**config.mk**
```make
export PLATFORM = asap7
export DESIGN_NAME = operand_rr_sched_flat
export DESIGN_NICKNAME = d
export VERILOG_FILES = /design/src/rtl/operand_rr_sched_pkg.sv /design/src/rtl/operand_rr_sched_if.sv /design/src/rtl/operand_rr_sched_rr_arb2_burst.sv /design/src/rtl/operand_rr_sched.sv /design/src/flat_wrapper.sv
export SDC_FILE = /design/constraint.sdc
export NUM_CORES = 1
export LEC_CHECK = 0
export ABC_CLOCK_PERIOD_IN_PS = 720
export BUFFER_PORTS_ARGS = -buffer_cell BUFx2_ASAP7_75t_R
export CORE_ASPECT_RATIO = 1.4
export CORE_MARGIN = 0.5
export CORE_UTILIZATION = 54
export CORNER = TC
export DETAILED_ROUTE_END_ITERATION = 8
export PLACE_DENSITY_LB_ADDON = 0.1
export SLEW_MARGIN = 20
export SYNTH_ARGS = -nofsm -noshare
export SYNTH_HDL_FRONTEND = slang
export SYNTH_SLANG_ARGS = --single-unit
```
**constraint.sdc**
```tcl
# times in ps, capacitances in fF
create_clock -name clk -period 720 [get_ports clk]
set_clock_uncertainty 10 [all_clocks]
set_input_delay 108 -clock clk [delete_from_list [all_inputs] [get_ports clk]]
set_output_delay 108 -clock clk [all_outputs]
set_load 0.5 [all_outputs]
```
**src/rtl/operand_rr_sched_pkg.sv**
```systemverilog
// ---------------------------------------------------------------------------
// operand_rr_sched_pkg
// Shared constants for the operand round-robin scheduler:
//   - src_t        : identifies a requester (P or Q)
//   - SRC_P/SRC_Q  : requester encodings, also used on out_src
//   - ST_IDLE/BUSY : output register state encoding
//   - OPERAND_WIDTH: default operand width
// ---------------------------------------------------------------------------
package operand_rr_sched_pkg;

    typedef logic src_t;

    localparam src_t SRC_P = 1'b0;
    localparam src_t SRC_Q = 1'b1;

    localparam logic [0:0] ST_IDLE = 1'b0;
    localparam logic [0:0] ST_BUSY = 1'b1;

    localparam int OPERAND_WIDTH = 8;

endpackage

```
**src/rtl/operand_rr_sched_if.sv**
```systemverilog
// ---------------------------------------------------------------------------
// operand_rr_sched_if
// Bundles the two requester handshakes and the output handshake.
//   p_valid/p_data/p_ready : requester P
//   q_valid/q_data/q_ready : requester Q
//   out_valid/out_data/out_src/out_ready : registered operand toward the ALU
// Modports:
//   slave  : the scheduler itself
//   master : the environment (requesters plus consumer)
// ---------------------------------------------------------------------------
interface operand_rr_sched_if #(parameter int WIDTH = 8);

    logic             p_valid;
    logic [WIDTH-1:0] p_data;
    logic             p_ready;
    logic             q_valid;
    logic [WIDTH-1:0] q_data;
    logic             q_ready;
    logic             out_valid;
    logic [WIDTH-1:0] out_data;
    logic             out_src;
    logic             out_ready;

    modport slave (
        input  p_valid, p_data, q_valid, q_data, out_ready,
        output p_ready, q_ready, out_valid, out_data, out_src
    );

    modport master (
        output p_valid, p_data, q_valid, q_data, out_ready,
        input  p_ready, q_ready, out_valid, out_data, out_src
    );

endinterface

```
**src/rtl/operand_rr_sched_rr_arb2_burst.sv**
```systemverilog
// ---------------------------------------------------------------------------
// rr_arb2_burst
// Purely combinational two-way grant decision with a burst limit.
//   p_valid, q_valid : requests
//   last_grant       : requester that won the most recent accept
//   burst_cnt        : consecutive accepts already given to last_grant
//   grant_valid      : some requester wins this cycle
//   grant            : the winner (SRC_P / SRC_Q)
// ---------------------------------------------------------------------------
module rr_arb2_burst
    import operand_rr_sched_pkg::*;
#(
    parameter int BURST = 1,
    parameter int CW    = 4
) (
    input  logic          p_valid,
    input  logic          q_valid,
    input  src_t          last_grant,
    input  logic [CW-1:0] burst_cnt,
    output logic          grant_valid,
    output src_t          grant
);

    localparam logic [CW-1:0] BURST_LIM = CW'(BURST);

    // A lone requester always wins. When both ask, the previous winner keeps
    // the path until it has used its burst, then the other side gets a turn.
    always_comb begin
        grant_valid = p_valid || q_valid;
        grant       = SRC_P;
        if (p_valid && q_valid) begin
            grant = (burst_cnt < BURST_LIM) ? last_grant : ~last_grant;
        end else if (q_valid) begin
            grant = SRC_Q;
        end
    end

endmodule

```
**src/rtl/operand_rr_sched.sv**
```systemverilog
// ---------------------------------------------------------------------------
// operand_rr_sched
// Shares one registered operand path between requesters P and Q using
// round-robin arbitration with a burst limit.
//   clk : system clock, all logic on posedge
//   rst : synchronous reset, active-high
//   bus : operand_rr_sched_if.slave (requester and output handshakes)
// Parameters: WIDTH operand width, BURST max consecutive contested grants,
// CW burst counter width (2^CW > BURST).
// ---------------------------------------------------------------------------
module operand_rr_sched
    import operand_rr_sched_pkg::*;
#(
    parameter int WIDTH = OPERAND_WIDTH,
    parameter int BURST = 1,
    parameter int CW    = 4
) (
    input  logic                clk,
    input  logic                rst,
    operand_rr_sched_if.slave   bus
);

    localparam logic [CW-1:0] BURST_LIM = CW'(BURST);

    logic [0:0]       state;
    logic [WIDTH-1:0] out_data_r;
    src_t             out_src_r;
    src_t             last_grant;
    logic [CW-1:0]    burst_cnt;

    logic             load;
    logic             grant_valid;
    src_t             grant;
    logic             accept;

    rr_arb2_burst #(
        .BURST (BURST),
        .CW    (CW)
    ) u_arb (
        .p_valid     (bus.p_valid),
        .q_valid     (bus.q_valid),
        .last_grant  (last_grant),
        .burst_cnt   (burst_cnt),
        .grant_valid (grant_valid),
        .grant       (grant)
    );

    // The register can take a new operand whenever it is empty or its current
    // contents leave this cycle, giving back-to-back throughput. Readies are
    // suppressed during reset because the register is being cleared and would
    // drop whatever was handed over.
    always_comb begin
        load   = (state == ST_IDLE) || bus.out_ready;
        accept = !rst && load && grant_valid;
    end

    assign bus.p_ready   = accept && (grant == SRC_P);
    assign bus.q_ready   = accept && (grant == SRC_Q);
    assign bus.out_valid = (state == ST_BUSY);
    assign bus.out_data  = out_data_r;
    assign bus.out_src   = out_src_r;

    // Output register, FSM and fairness bookkeeping. A load without a winner
    // empties the register but keeps the stale data/source visible. The burst
    // counter also counts uncontested accepts, so a requester that has been
    // running alone yields as soon as the other one shows up.
    always_ff @(posedge clk) begin
        if (rst) begin
            state      <= ST_IDLE;
            out_data_r <= '0;
            out_src_r  <= SRC_P;
            last_grant <= SRC_Q;
            burst_cnt  <= BURST_LIM;
        end else if (load) begin
            if (grant_valid) begin
                state      <= ST_BUSY;
                out_data_r <= (grant == SRC_Q) ? bus.q_data : bus.p_data;
                out_src_r  <= grant;
                if (grant == last_grant) begin
                    if (burst_cnt < BURST_LIM) begin
                        burst_cnt <= burst_cnt + 1'b1;
                    end
                end else begin
                    burst_cnt  <= CW'(1);
                    last_grant <= grant;
                end
            end else begin
                state <= ST_IDLE;
            end
        end
    end

endmodule

```
**src/flat_wrapper.sv**
```systemverilog
// flat-port wrapper written by rule: the top's interface ports become plain ports
module operand_rr_sched_flat import operand_rr_sched_pkg::*;
#(
    parameter int WIDTH = OPERAND_WIDTH,
    parameter int BURST = 1,
    parameter int CW    = 4
)
  (clk, rst, bus_p_valid, bus_p_data, bus_q_valid, bus_q_data, bus_out_ready, bus_p_ready, bus_q_ready, bus_out_valid, bus_out_data, bus_out_src);
  operand_rr_sched_if #(.WIDTH(WIDTH)) bus_i ();
  input  logic clk;
  input  logic rst;
  input wire logic [$bits(bus_i.p_valid)-1:0] bus_p_valid;
  input wire logic [$bits(bus_i.p_data)-1:0] bus_p_data;
  input wire logic [$bits(bus_i.q_valid)-1:0] bus_q_valid;
  input wire logic [$bits(bus_i.q_data)-1:0] bus_q_data;
  input wire logic [$bits(bus_i.out_ready)-1:0] bus_out_ready;
  output wire logic [$bits(bus_i.p_ready)-1:0] bus_p_ready;
  output wire logic [$bits(bus_i.q_ready)-1:0] bus_q_ready;
  output wire logic [$bits(bus_i.out_valid)-1:0] bus_out_valid;
  output wire logic [$bits(bus_i.out_data)-1:0] bus_out_data;
  output wire logic [$bits(bus_i.out_src)-1:0] bus_out_src;
  assign bus_i.p_valid = bus_p_valid;
  assign bus_i.p_data = bus_p_data;
  assign bus_i.q_valid = bus_q_valid;
  assign bus_i.q_data = bus_q_data;
  assign bus_i.out_ready = bus_out_ready;
  assign bus_p_ready = bus_i.p_ready;
  assign bus_q_ready = bus_i.q_ready;
  assign bus_out_valid = bus_i.out_valid;
  assign bus_out_data = bus_i.out_data;
  assign bus_out_src = bus_i.out_src;
  operand_rr_sched #(.WIDTH(WIDTH), .BURST(BURST), .CW(CW)) u_core (.clk(clk), .rst(rst), .bus(bus_i));
endmodule
```
After elaboration in Yosys (flattened, before gate mapping). Index checks and enable logic that the tools add are counted.

Flip-flop bits (word level): 15. Bits in latches: 0. RAM bits: 0. ROM bits: 0. Bits of input ports: 21. Output and inout bits: 12. Word-level logic and storage cells: 31. Memories kept: 0.

$add $sub $neg: 1. $mul: 0. Div/mod/pow operators: 0. $lt $le $gt $ge: 1. Equal/unequal tests: 2. Shift-type cells: 0. Multiplexer cells: 7. Bitwise gates (word level): 4. Reductions and logical operators: 11.

Operator list (number): two-way mux 4 bit (2); two-way mux 8 bit (1); AND reduction 3 bit (2); logical AND 1 bit (5); adder 4 x 1 -> 4 bit, second input constant (1); less-than comparator 4 x 1 -> 1 bit, second input constant (1); two-way mux 1 bit (4); NOT 1 bit (4); logical OR 1 bit (2); inequality test 2 bit, second input constant (1); AND reduction 2 bit (1); == test 1 bit (1); zero test 1 bit (1).

Longest topological paths before layout. Gate-level depths: netlist of run 1.

Word-level depth: 6. Depth in mapped cells: 6. Gate-level depth less buffers: 4.

Modules after synthesis. Synthesis of run 1 repeated with hierarchy kept, for this count alone.

Cells, all modules: 92. Area, all modules: 11.241 µm².

Modules (own cells, without submodules): operand_rr_sched (instances 1, cells each 87, area each 10.745 µm², sequential area each 4.374 µm²); rr_arb2_burst (instances 1, cells each 5, area each 0.496 µm², sequential area each 0.000 µm²).

Least setup slack after synthesis of run 1. OpenSTA, ideal clock, no wires.

Kind: input to output. Start: in bus_q_valid. End: out bus_p_ready. Data arrival time: 211.9 ps. Required time: 602.0 ps. Slack: 390.1 ps. Stages on the path: 4. Buffers on the path: 2. Cell sequence: BUFx2 > OA22x2 > BUFx2 > AND3x1.

Word-level cells in the longest chain between the ends: 4. Elaborated cells on any way between the ends: 7. Classes of those cells: mux: 2; bitwise: 1; reduce/logical: 4.

Ends and longest elaborated chain: start, declared (RTL line flat_wrapper.sv:14) `input wire logic [$bits(bus_i.q_valid)-1:0] bus_q_valid;`; two-way mux 1 bit / logical AND 1 bit (equally long branches) (RTL line operand_rr_sched_rr_arb2_burst.sv:33, operand_rr_sched_rr_arb2_burst.sv:31); two-way mux 1 bit (RTL line operand_rr_sched_rr_arb2_burst.sv:31) `if (p_valid && q_valid) begin`; NOT 1 bit (RTL line operand_rr_sched.sv:57) `assign bus.p_ready = accept && (grant == SRC_P);`; logical AND 1 bit * (RTL line operand_rr_sched.sv:57); end, declared (RTL line flat_wrapper.sv:17) `output wire logic [$bits(bus_i.p_ready)-1:0] bus_p_ready;`.

Mark *: on every way between the ends. The rest lies on a longest branch, timed or not.

Final worst setup path of run 1.
Start: reg u_core.burst_cnt[0]. End: out bus_q_ready.

Word-level cells in the longest chain between the ends: 4.

Ends and longest elaborated chain: start, declared (RTL line operand_rr_sched.sv:29) `logic [CW-1:0] burst_cnt;`; start signal, assigned (RTL line operand_rr_sched.sv:81) `burst_cnt <= burst_cnt + 1'b1;`; less-than comparator 4 x 1 -> 1 bit (RTL line operand_rr_sched_rr_arb2_burst.sv:32) `grant = (burst_cnt < BURST_LIM) ? last_grant : ~last_grant;`; two-way mux 1 bit (RTL line operand_rr_sched_rr_arb2_burst.sv:32); two-way mux 1 bit (RTL line operand_rr_sched_rr_arb2_burst.sv:31); logical AND 1 bit (RTL line operand_rr_sched.sv:58) `assign bus.q_ready = accept && (grant == SRC_Q);`; end, declared (RTL line flat_wrapper.sv:18) `output wire logic [$bits(bus_i.q_ready)-1:0] bus_q_ready;`.

No other way between the ends.

==> results by group, run 1 <==
Final layout
  – Final Net Count: 148
  – Syn-to-layout area delta: 27.5%
  – Share of cells above drive strength 1: 43.7%
  – Register area: 4.37 um^2
  – Most frequent cells in the layout: BUFx2, INVx1, DFFHQNx1
  – Commonest non-fill, non-tap cell in the layout: BUFx2
  – Footprint of the multi-input gates: 6.62 um^2
  – ANT cells: 0
  – Fill count: 137

CTS
  – Root Driver: BUFx2
  – CTS sink cnt: 15
  – Clock Latency Late Sink: 43 ps
  – Post-CTS Hold Buffers: 0
  – CTS resizes: 0
  – TritonCTS clock tree: built
  – Clock transition at the registers of the reported paths: 27 ps
  – H-tree depth: 1
  – TritonCTS buffer count: 3
  – CTS Buffer Depth: 2
  – Post-CTS setup buffers: 0

Timing
  – Final hold vios: 0
  – Final Cycle Share: 55.6%
  – RSZ-0062 raised after global routing: no
  – Max_slew headroom: 70.2%
  – Finish-stage setup viols: 0
  – Worst-Margin Slew: 95.5 ps
  – Final critical-path setup slack: 320 ps
  – Min Tclk post-route: 400 ps
  – Max Freq: 2500 MHz
  – Slew Viols, Final: 0
  – TNS Setup: 0 ps

Outcome
  – Outcome: completed

Logic synthesis
  – Seq/Total Area, Yosys: 35.9%
  – Synth top area share: 35.9%
  – Unique masters post-synth: 20
  – Post-Syn Nets: 117
  – Largest area contributor in the netlist: DFFHQNx1
  – Synth Area per Inst: 0.127 um^2
  – Mapped cell area: 12.2 um^2
  – Synth area leaders: DFFHQNx1, OA21x2, OA31x2
  – Syn Inst Count: 96
  – Synth warnings: 1
  – Yosys reg bits: 15

Drt
  – Drt via density: 5.75
  – Post-route ant nets: 0
  – Routed WL: 212 um
  – DR WL M4: 13 um
  – DR iter-0 viols: 28
  – Remaining DRCs: 0
  – DR pass1 iterations: 2
  – Routed len/inst: 1.28 um
  – Via count: 954
  – Wl on M2: 74 um
  – Routed wl M3: 109 um

Placement
  – Port Buffers: 32
  – Dpl ws: 355 ps
  – Hpwl dp: 178 um
  – Routability cong.: 0.488

GRT
  – Largest net degree at the start of global routing: 16
  – Tot GR Track Use: 8.57%
  – Vias in the first global route: 953
  – GR Overflow Total: 0
  – First-pass GRT wire length: 352 um

Setup path
  – Worst setup SP type: flip-flop
  – Largest stage delay, worst path: 62 ps
  – Top delay family on crit path: flip-flops
  – WP buf/inv: 1
  – WP data required: 602 ps
  – Critical path arrival: 282 ps
  – Crit Path Category: reg2out
  – Ordered cell list for the critical path: AND4x2 > XNOR2x1 > AOI211x1 > BUFx2
  – CP max FO: 11
  – Setup crit end kind: output pin
  – Slowest CP cell: DFFHQNx1

Pwr
  – Clock share of power: 24.5%
  – Power per cell area: 3490 nW/um^2
  – Logic pwr share: 24.9%
  – Internal power: 39.2 uW
  – Sequential Power Share: 50.6%
  – Sw Ratio: 27.6%
  – Peak supply drop: 1.20 mV
  – Psw: 14.9 uW
  – LEAKAGE: 0.0121 uW
  – Tot Pwr: 54.2 uW

Die
  – Core area: 21.3 um^2
  – Die Wd: 5.01 um
  – Die Area: 33.2 um^2
  – Initial Util: 57.2%
  – Rows: 20
  – Chip height: 6.62 um
  – Ports: 33

Run
  – Max-cap violations: 0

Worst hold path
  – Hold Path Class: reg2reg
-- sequential cells by signal (all words and copies together), names as in the netlist --
name	flops
u_core.last_grant	1
u_core.bus.out_valid	1
u_core.bus.out_src	1
u_core.burst_cnt	4
u_core.bus.out_data	8
-- path summary, 6_finish.rpt --
check                                        start  slack (ps)  cells past startpoint                                   to
setup / recovery  u_core.burst_cnt[0]$_SDFFE_PP1P_         320                      4                          bus_q_ready
hold / removal    u_core.burst_cnt[0]$_SDFFE_PP1P_          39                      1     u_core.burst_cnt[0]$_SDFFE_PP1P_
setup reg to reg  u_core.burst_cnt[0]$_SDFFE_PP1P_         461                      4  u_core.bus.out_data[1]$_SDFFE_PP0P_
hold reg to reg   u_core.burst_cnt[0]$_SDFFE_PP1P_          39                      1     u_core.burst_cnt[0]$_SDFFE_PP1P_
-- through the flow --
stage | hold WS, ps | utilization [%] | instance area [um^2] | instances
2_1_floorplan | 38.1 | - | 12.2 | 96
3_3_place_gp | 39.4 | 71.6 | 15.2 | 162
3_5_place_dp | 40.5 | 71.6 | 15.2 | 162
4_1_cts | 40.1 | 72.9 | 15.5 | 166
5_1_grt | 41.6 | 72.9 | 15.5 | 166
6_report | 39.2 | 72.9 | 15.5 | 166
-- routing by layer --
| metal | global-route usage [%] | share of wire (%) |
|---|---|---|
| M7 | 0 | 0 |
| M2 | 16.9 | 35 |
| M4 | 2.12 | 6.1 |
| M6 | 0 | 0 |
| M5 | 4.24 | 7.1 |
| M3 | 18.3 | 51 |
-- final cells by class --
| cell class | instances | share of cell area (%) |
|---|---|---|
| Clock buffer | 4 | 1.88 |
| Inverter | 17 | 4.79 |
| Multi-Input combinational cell | 58 | 42.6 |
| Sequential cell | 15 | 28.2 |
| Tap cell | 40 | 7.51 |
| Timing Repair Buffer | 32 | 15.0 |
-- synthesized netlist by cell type (all sizes together) --
library cell,n
AND3,9
AND4,9
AO21,5
AO221,5
AOI21,1
AOI211,1
BUF,6
DFFHQN,15
INV,17
NAND2,2
NAND3,1
NOR2,5
OA21,10
OA22,1
OA31,4
OAI21,1
OR2,2
XNOR2,2
-- power groups by stage --
stage	Sequential [uW]	Combinational, uW	Clock, uW
floorplan	28.3	9.46	0
global placement	28.4	13.4	0
detailed placement	28.4	13.5	0
CTS	27.4	13.5	13.3
global route	27.5	14.1	14.1
finish	27.4	13.5	13.3
-- cells by family after synthesis --
kind of cell           synth area share, %
buffers and inverters                 9.70
flip-flops                            35.9
AO/OA/AOI/OAI                         29.7
AND/OR/NAND/NOR                       21.9
XOR/XNOR                              2.75
Power figures use the tool's default switching activity.
==> run 2: changes to the inputs <==
--- a/config.mk
+++ b/config.mk
@@ -5,11 +5,11 @@
 export SDC_FILE = /design/constraint.sdc
 export NUM_CORES = 1
 export LEC_CHECK = 0
-export ABC_CLOCK_PERIOD_IN_PS = 720
+export ABC_CLOCK_PERIOD_IN_PS = 330
 export BUFFER_PORTS_ARGS = -buffer_cell BUFx2_ASAP7_75t_R
 export CORE_ASPECT_RATIO = 1.4
 export CORE_MARGIN = 0.5
-export CORE_UTILIZATION = 54
+export CORE_UTILIZATION = 45
 export CORNER = TC
 export DETAILED_ROUTE_END_ITERATION = 8
 export PLACE_DENSITY_LB_ADDON = 0.1
==> constraint.sdc (replaced) <==
# times in ps, capacitances in fF
create_clock -name clk -period 330 [get_ports clk]
set_clock_uncertainty 10 [all_clocks]
set_input_delay 49.5 -clock clk [delete_from_list [all_inputs] [get_ports clk]]
set_output_delay 49.5 -clock clk [all_outputs]
set_load 0.5 [all_outputs]
==> results by group, run 2 (synthesis results as in run 1) <==
GRT
  – Busiest grt layer: M2
  – First-pass GRT wire length: 357 um
  – Tot GR Track Use: 7.61%
  – GR Overflow Total: 0
  – GRT M2 Usage: 15.0%
  – Global routing usage on M4: 2.52%
  – Vias in the first global route: 921
  – GR Util M3: 14.9%
  – Largest net degree at the start of global routing: 16

Timing
  – Slew Viols, Final: 0
  – Worst-Margin Slew: 97.4 ps
  – RSZ-0062 raised after global routing: no
  – Finish-stage setup viols: 0
  – Max_slew headroom: 69.6%
  – Max Freq: 3150 MHz
  – Final hold vios: 0
  – Final critical-path setup slack: 12.7 ps
  – Min Tclk post-route: 317 ps
  – Final Cycle Share: 96.2%
  – TNS Setup: 0 ps

Final layout
  – Non-Filler Instances: 175
  – ANT cells: 0
  – Most frequent cells in the layout: BUFx2, INVx1, DFFHQNx1
  – Syn-to-layout area delta: 32.1%
  – Commonest non-fill, non-tap cell in the layout: BUFx2
  – Largest register FFs: 8
  – Final Net Count: 153
  – Share of cells above drive strength 1: 45.8%

Outcome
  – Outcome: completed

CTS
  – CTS Buffer Depth: 2
  – H-tree depth: 1
  – TritonCTS clock tree: built
  – TritonCTS buffer count: 3
  – Root Driver: BUFx2
  – Clock transition at the registers of the reported paths: 27 ps
  – CTS sink cnt: 15
  – Clock Latency Late Sink: 43 ps
  – Post-CTS Hold Buffers: 0

Placement
  – Port Buffers: 32
  – Dpl ws: 40.6 ps
  – Hpwl dp: 185 um
  – Routability cong.: 0.503
  – Cell Count Post-Placement: 166

Drt
  – Wl on M2: 76 um
  – DR iter-0 viols: 15
  – Remaining DRCs: 0
  – Routed wl M3: 112 um
  – DR pass1 iterations: 3
  – DR WL M4: 18 um
  – Routed WL: 222 um
  – Via count: 970
  – Post-route ant nets: 0
  – Drt via density: 5.54
  – Routed len/inst: 1.27 um

Setup path
  – R2r endpoint: u_core.bus.out_data[7]$_SDFFE_PP0P_
  – Crit path to: bus_p_ready
  – Setup crit end kind: output pin
  – R2r worst-path depth: 5
  – WP data required: 271 ps
  – Worst setup SP type: flip-flop
  – Critical path arrival: 258 ps
  – R2r setup slk: 78 ps
  – Crit Path Category: reg2out
  – CP Launch Point: u_core.burst_cnt[2]$_SDFFE_PP0P_
  – CP max FO: 8
  – RR Startpoint: u_core.burst_cnt[2]$_SDFFE_PP0P_

Pwr
  – Peak supply drop: 3.54 mV
  – LEAKAGE: 0.0129 uW
  – Power per cell area: 7450 nW/um^2

Die
  – Rows: 22
  – Chip height: 7.15 um
  – Die Wd: 5.40 um
  – Die Area: 38.6 um^2
  – Core area: 25.7 um^2
  – Initial Util: 47.4%
  – Ports: 33

Worst hold path
  – Hold Path Class: in2reg

Run
  – Max-cap violations: 0
-- run 2: cell types whose count changed in the layout (fill, tap and decap cells not counted), sizes merged --
cell  before  now
BUF       36   41
-- run 2: timing repair --
item | in CTS | in global routing
endpoints found under the setup margin | 1 | 1
setup buffers | 1 | 4
resized for setup | 0 | 0
pin swaps | 1 | 0
-- run 2: worst min path at each step --
| stage | startpoint | to | cells past startpoint |
|---|---|---|---|
| 6_report | rst | u_core.bus.out_src$_SDFFE_PP0P_ | 2 |
| 5_1_grt | rst | u_core.bus.out_src$_SDFFE_PP0P_ | 2 |
| 4_1_cts | rst | u_core.bus.out_src$_SDFFE_PP0P_ | 2 |
| 3_5_place_dp | u_core.burst_cnt[0]$_SDFFE_PP1P_ | u_core.burst_cnt[0]$_SDFFE_PP1P_ | 1 |
| 3_3_place_gp | u_core.burst_cnt[0]$_SDFFE_PP1P_ | u_core.burst_cnt[0]$_SDFFE_PP1P_ | 1 |
| 2_1_floorplan | rst | u_core.bus.out_src$_SDFFE_PP0P_ | 1 |
-- run 2: final cells by class --
| class | count | area, um^2 |
|---|---|---|
| clock buffers | 4 | 0.292 |
| fillers | 172 | 9.58 |
| inverters | 17 | 0.744 |
| multi-input cells | 58 | 6.62 |
| flip-flops and latches | 15 | 4.37 |
| well taps | 44 | 1.28 |
| repair buffers | 37 | 2.77 |
-- run 2: through the flow --
stage                     power [uW]  instance area (um^2)  utilization, %  hold WS [ps]
final                            120                  16.1            62.7          11.6
after global routing             124                  16.1            62.7          8.51
after CTS                        120                  15.7            61.3          10.1
after detailed placement        91.5                  15.4            59.8          41.7
after global placement          91.3                  15.4            59.8          39.1
after floorplan                 82.4                  12.2               -          34.2
-- run 2: where the power goes --
group          leakage, uW  internal (uW)  switching (uW)
Combinational      0.00925           16.8            14.2
Sequential         0.00335           57.8            1.99
Clock             0.000273           12.3            16.7
Total               0.0129           86.9            32.9
-- run 2: metal layers --
layer / vias up / part of all wire [%]
M4: 24 / 8.1
M3: 63 / 50
M1: 404 / -
M7: - / 0
M5: 0 / 6.8
M6: 0 / 0
M2: 479 / 34
-- run 2: critical path: stages, from the launching register on --
cell and delay, ps:
DFFHQNx1 58, AND4x2 48, XNOR2x1 37, AO21x1 28
AND3x1 24, BUFx2 18
==> run 3: changes to the inputs <==
--- a/config.mk
+++ b/config.mk
@@ -5,15 +5,16 @@
 export SDC_FILE = /design/constraint.sdc
 export NUM_CORES = 1
 export LEC_CHECK = 0
-export ABC_CLOCK_PERIOD_IN_PS = 330
 export BUFFER_PORTS_ARGS = -buffer_cell BUFx2_ASAP7_75t_R
 export CORE_ASPECT_RATIO = 1.4
 export CORE_MARGIN = 0.5
-export CORE_UTILIZATION = 45
+export CORE_UTILIZATION = 47
 export CORNER = TC
+export CTS_BUF_LIST = BUFx2_ASAP7_75t_R BUFx4_ASAP7_75t_R BUFx8_ASAP7_75t_R
 export DETAILED_ROUTE_END_ITERATION = 8
 export PLACE_DENSITY_LB_ADDON = 0.1
 export SLEW_MARGIN = 20
 export SYNTH_ARGS = -nofsm -noshare
 export SYNTH_HDL_FRONTEND = slang
 export SYNTH_SLANG_ARGS = --single-unit
+export TNS_END_PERCENT = 30
==> results by group, run 3 (synthesis results as in run 1) <==
Outcome
  – Outcome: completed

CTS
  – CTS sink cnt: 15
  – TritonCTS buffer count: 3
  – CTS resizes: 0
  – CTS Buffer Depth: 2
  – Clock Latency Late Sink: 43 ps
  – Clock transition at the registers of the reported paths: 28 ps
  – TritonCTS clock tree: built
  – Root Driver: BUFx2
  – H-tree depth: 1

GRT
  – First-pass GRT wire length: 357 um
  – Largest net degree at the start of global routing: 16
  – Tot GR Track Use: 7.63%
  – Vias in the first global route: 980
  – GR Overflow Total: 0

Placement
  – Placed instance area: 15.4 um^2
  – Port Buffers: 32
  – Routability cong.: 0.483
  – Hpwl dp: 184 um

Timing
  – RSZ-0062 raised after global routing: no
  – TNS Setup: 0 ps
  – Max_slew headroom: 70.0%
  – Finish-stage setup viols: 0
  – Slew Viols, Final: 0
  – Worst-Margin Slew: 95.9 ps
  – Max Freq: 3110 MHz
  – Min Tclk post-route: 322 ps
  – Final Cycle Share: 97.4%
  – Final hold vios: 0

Die
  – Core area: 25.0 um^2
  – Die Wd: 5.30 um
  – Ports: 33
  – Rows: 22
  – Chip height: 7.02 um
  – Die Area: 37.2 um^2
  – Initial Util: 48.7%

Pwr
  – LEAKAGE: 0.0125 uW
  – Power per cell area: 7550 nW/um^2
  – Peak supply drop: 2.84 mV

Setup path
  – WP buf/inv: 1
  – Critical path arrival: 262 ps
  – Worst setup SP type: flip-flop
  – Crit Path Category: reg2out
  – R2r setup slk: 75 ps
  – Slowest CP cell: DFFHQNx1
  – Top delay family on crit path: simple AND/OR/NAND/NOR gates
  – CP max FO: 8
  – Largest stage delay, worst path: 62 ps
  – Setup crit end kind: output pin
  – WP data required: 271 ps
  – Ordered cell list for the critical path: AND4x2 > XNOR2x1 > AO21x1 > AND3x1 > BUFx2

Final layout
  – Largest register FFs: 8
  – Final Net Count: 151
  – Syn-to-layout area delta: 30.7%
  – ANT cells: 0
  – Commonest non-fill, non-tap cell in the layout: BUFx2
  – Fill count: 150
  – Most frequent cells in the layout: BUFx2, INVx1, DFFHQNx1
  – Share of cells above drive strength 1: 45.0%
  – Finished layout cell area: 15.9 um^2

Run
  – Max-cap violations: 0

Drt
  – Routed wl M3: 117 um
  – DR iter-0 viols: 11
  – DR WL M4: 16 um
  – Via count: 981
  – Drt via density: 5.67
  – Post-route ant nets: 0
  – Routed WL: 222 um
  – Remaining DRCs: 0
  – DR pass1 iterations: 2
  – Routed len/inst: 1.28 um
  – Wl on M2: 75 um

Worst hold path
  – Hold Path Class: in2reg
[run 3: cell types whose count changed in the layout (fill, tap and decap cells not counted), sizes merged]
cell and delta:
BUF -2
[run 3: worst paths after layout]
check	to	depth (start not counted)	startpoint
max reg2reg	u_core.bus.out_data[5]$_SDFFE_PP0P_	5	u_core.burst_cnt[0]$_SDFFE_PP1P_
max	bus_p_ready	5	u_core.burst_cnt[0]$_SDFFE_PP1P_
min	u_core.bus.out_src$_SDFFE_PP0P_	2	rst
min reg2reg	u_core.burst_cnt[0]$_SDFFE_PP1P_	1	u_core.burst_cnt[0]$_SDFFE_PP1P_
[run 3: routing by layer]
layer	global-route usage, %	share of wire (%)	vias to the layer above
M2	14.9	34	495
M3	16.4	53	59
M6	0	0	0
M1	-	-	401
M7	0	0	-
M5	3.84	5.0	0
M4	1.86	7.2	26
[run 3: area by class of cell]
class / count / area, um^2 / area share (%)
flip-flops and latches: 15 / 4.37 / 27.5
well taps: 44 / 1.28 / 8.07
multi-input cells: 58 / 6.62 / 41.6
repair buffers: 35 / 2.60 / 16.3
clock buffers: 4 / 0.292 / 1.83
inverters: 17 / 0.744 / 4.67
[run 3: worst register-to-register path, stage by stage (launching register included)]
cell and delay (ps):
DFFHQNx1 62, AND4x2 48, XNOR2x1 37, BUFx3 30, AND4x1 32, OA31x2 28
[run 3: stage by stage]
step / utilization, % / hold slack [ps] / worst slack, ps / total power (uW) / instances
detailed placement: 61.4 / 40.3 / 40.7 / 91.6 / 166
global placement: 61.4 / 39.1 / 44.7 / 91.3 / 166
floorplan: - / 34.2 / 66.2 / 82.4 / 96
CTS: 62.9 / 10.1 / 4.11 / 119 / 171
global route: 63.6 / 10.4 / 2.20 / 123 / 173
finish: 63.6 / 10.1 / 8.42 / 120 / 173
[run 3: repair_timing]
| item | in CTS | in global routing |
|---|---|---|
| gates cloned | 0 | 0 |
| pin swaps | 1 | 0 |
| hold buffers | 0 | 0 |
| endpoints found under the setup margin | 1 | 1 |
| setup buffers | 1 | 2 |
[run 3: where the power goes]
group	switching [uW]	total, uW	internal (uW)
clock network	17.3	29.6	12.3
registers	1.98	59.8	57.8
logic	14.3	30.7	16.4
total	33.6	120	86.5
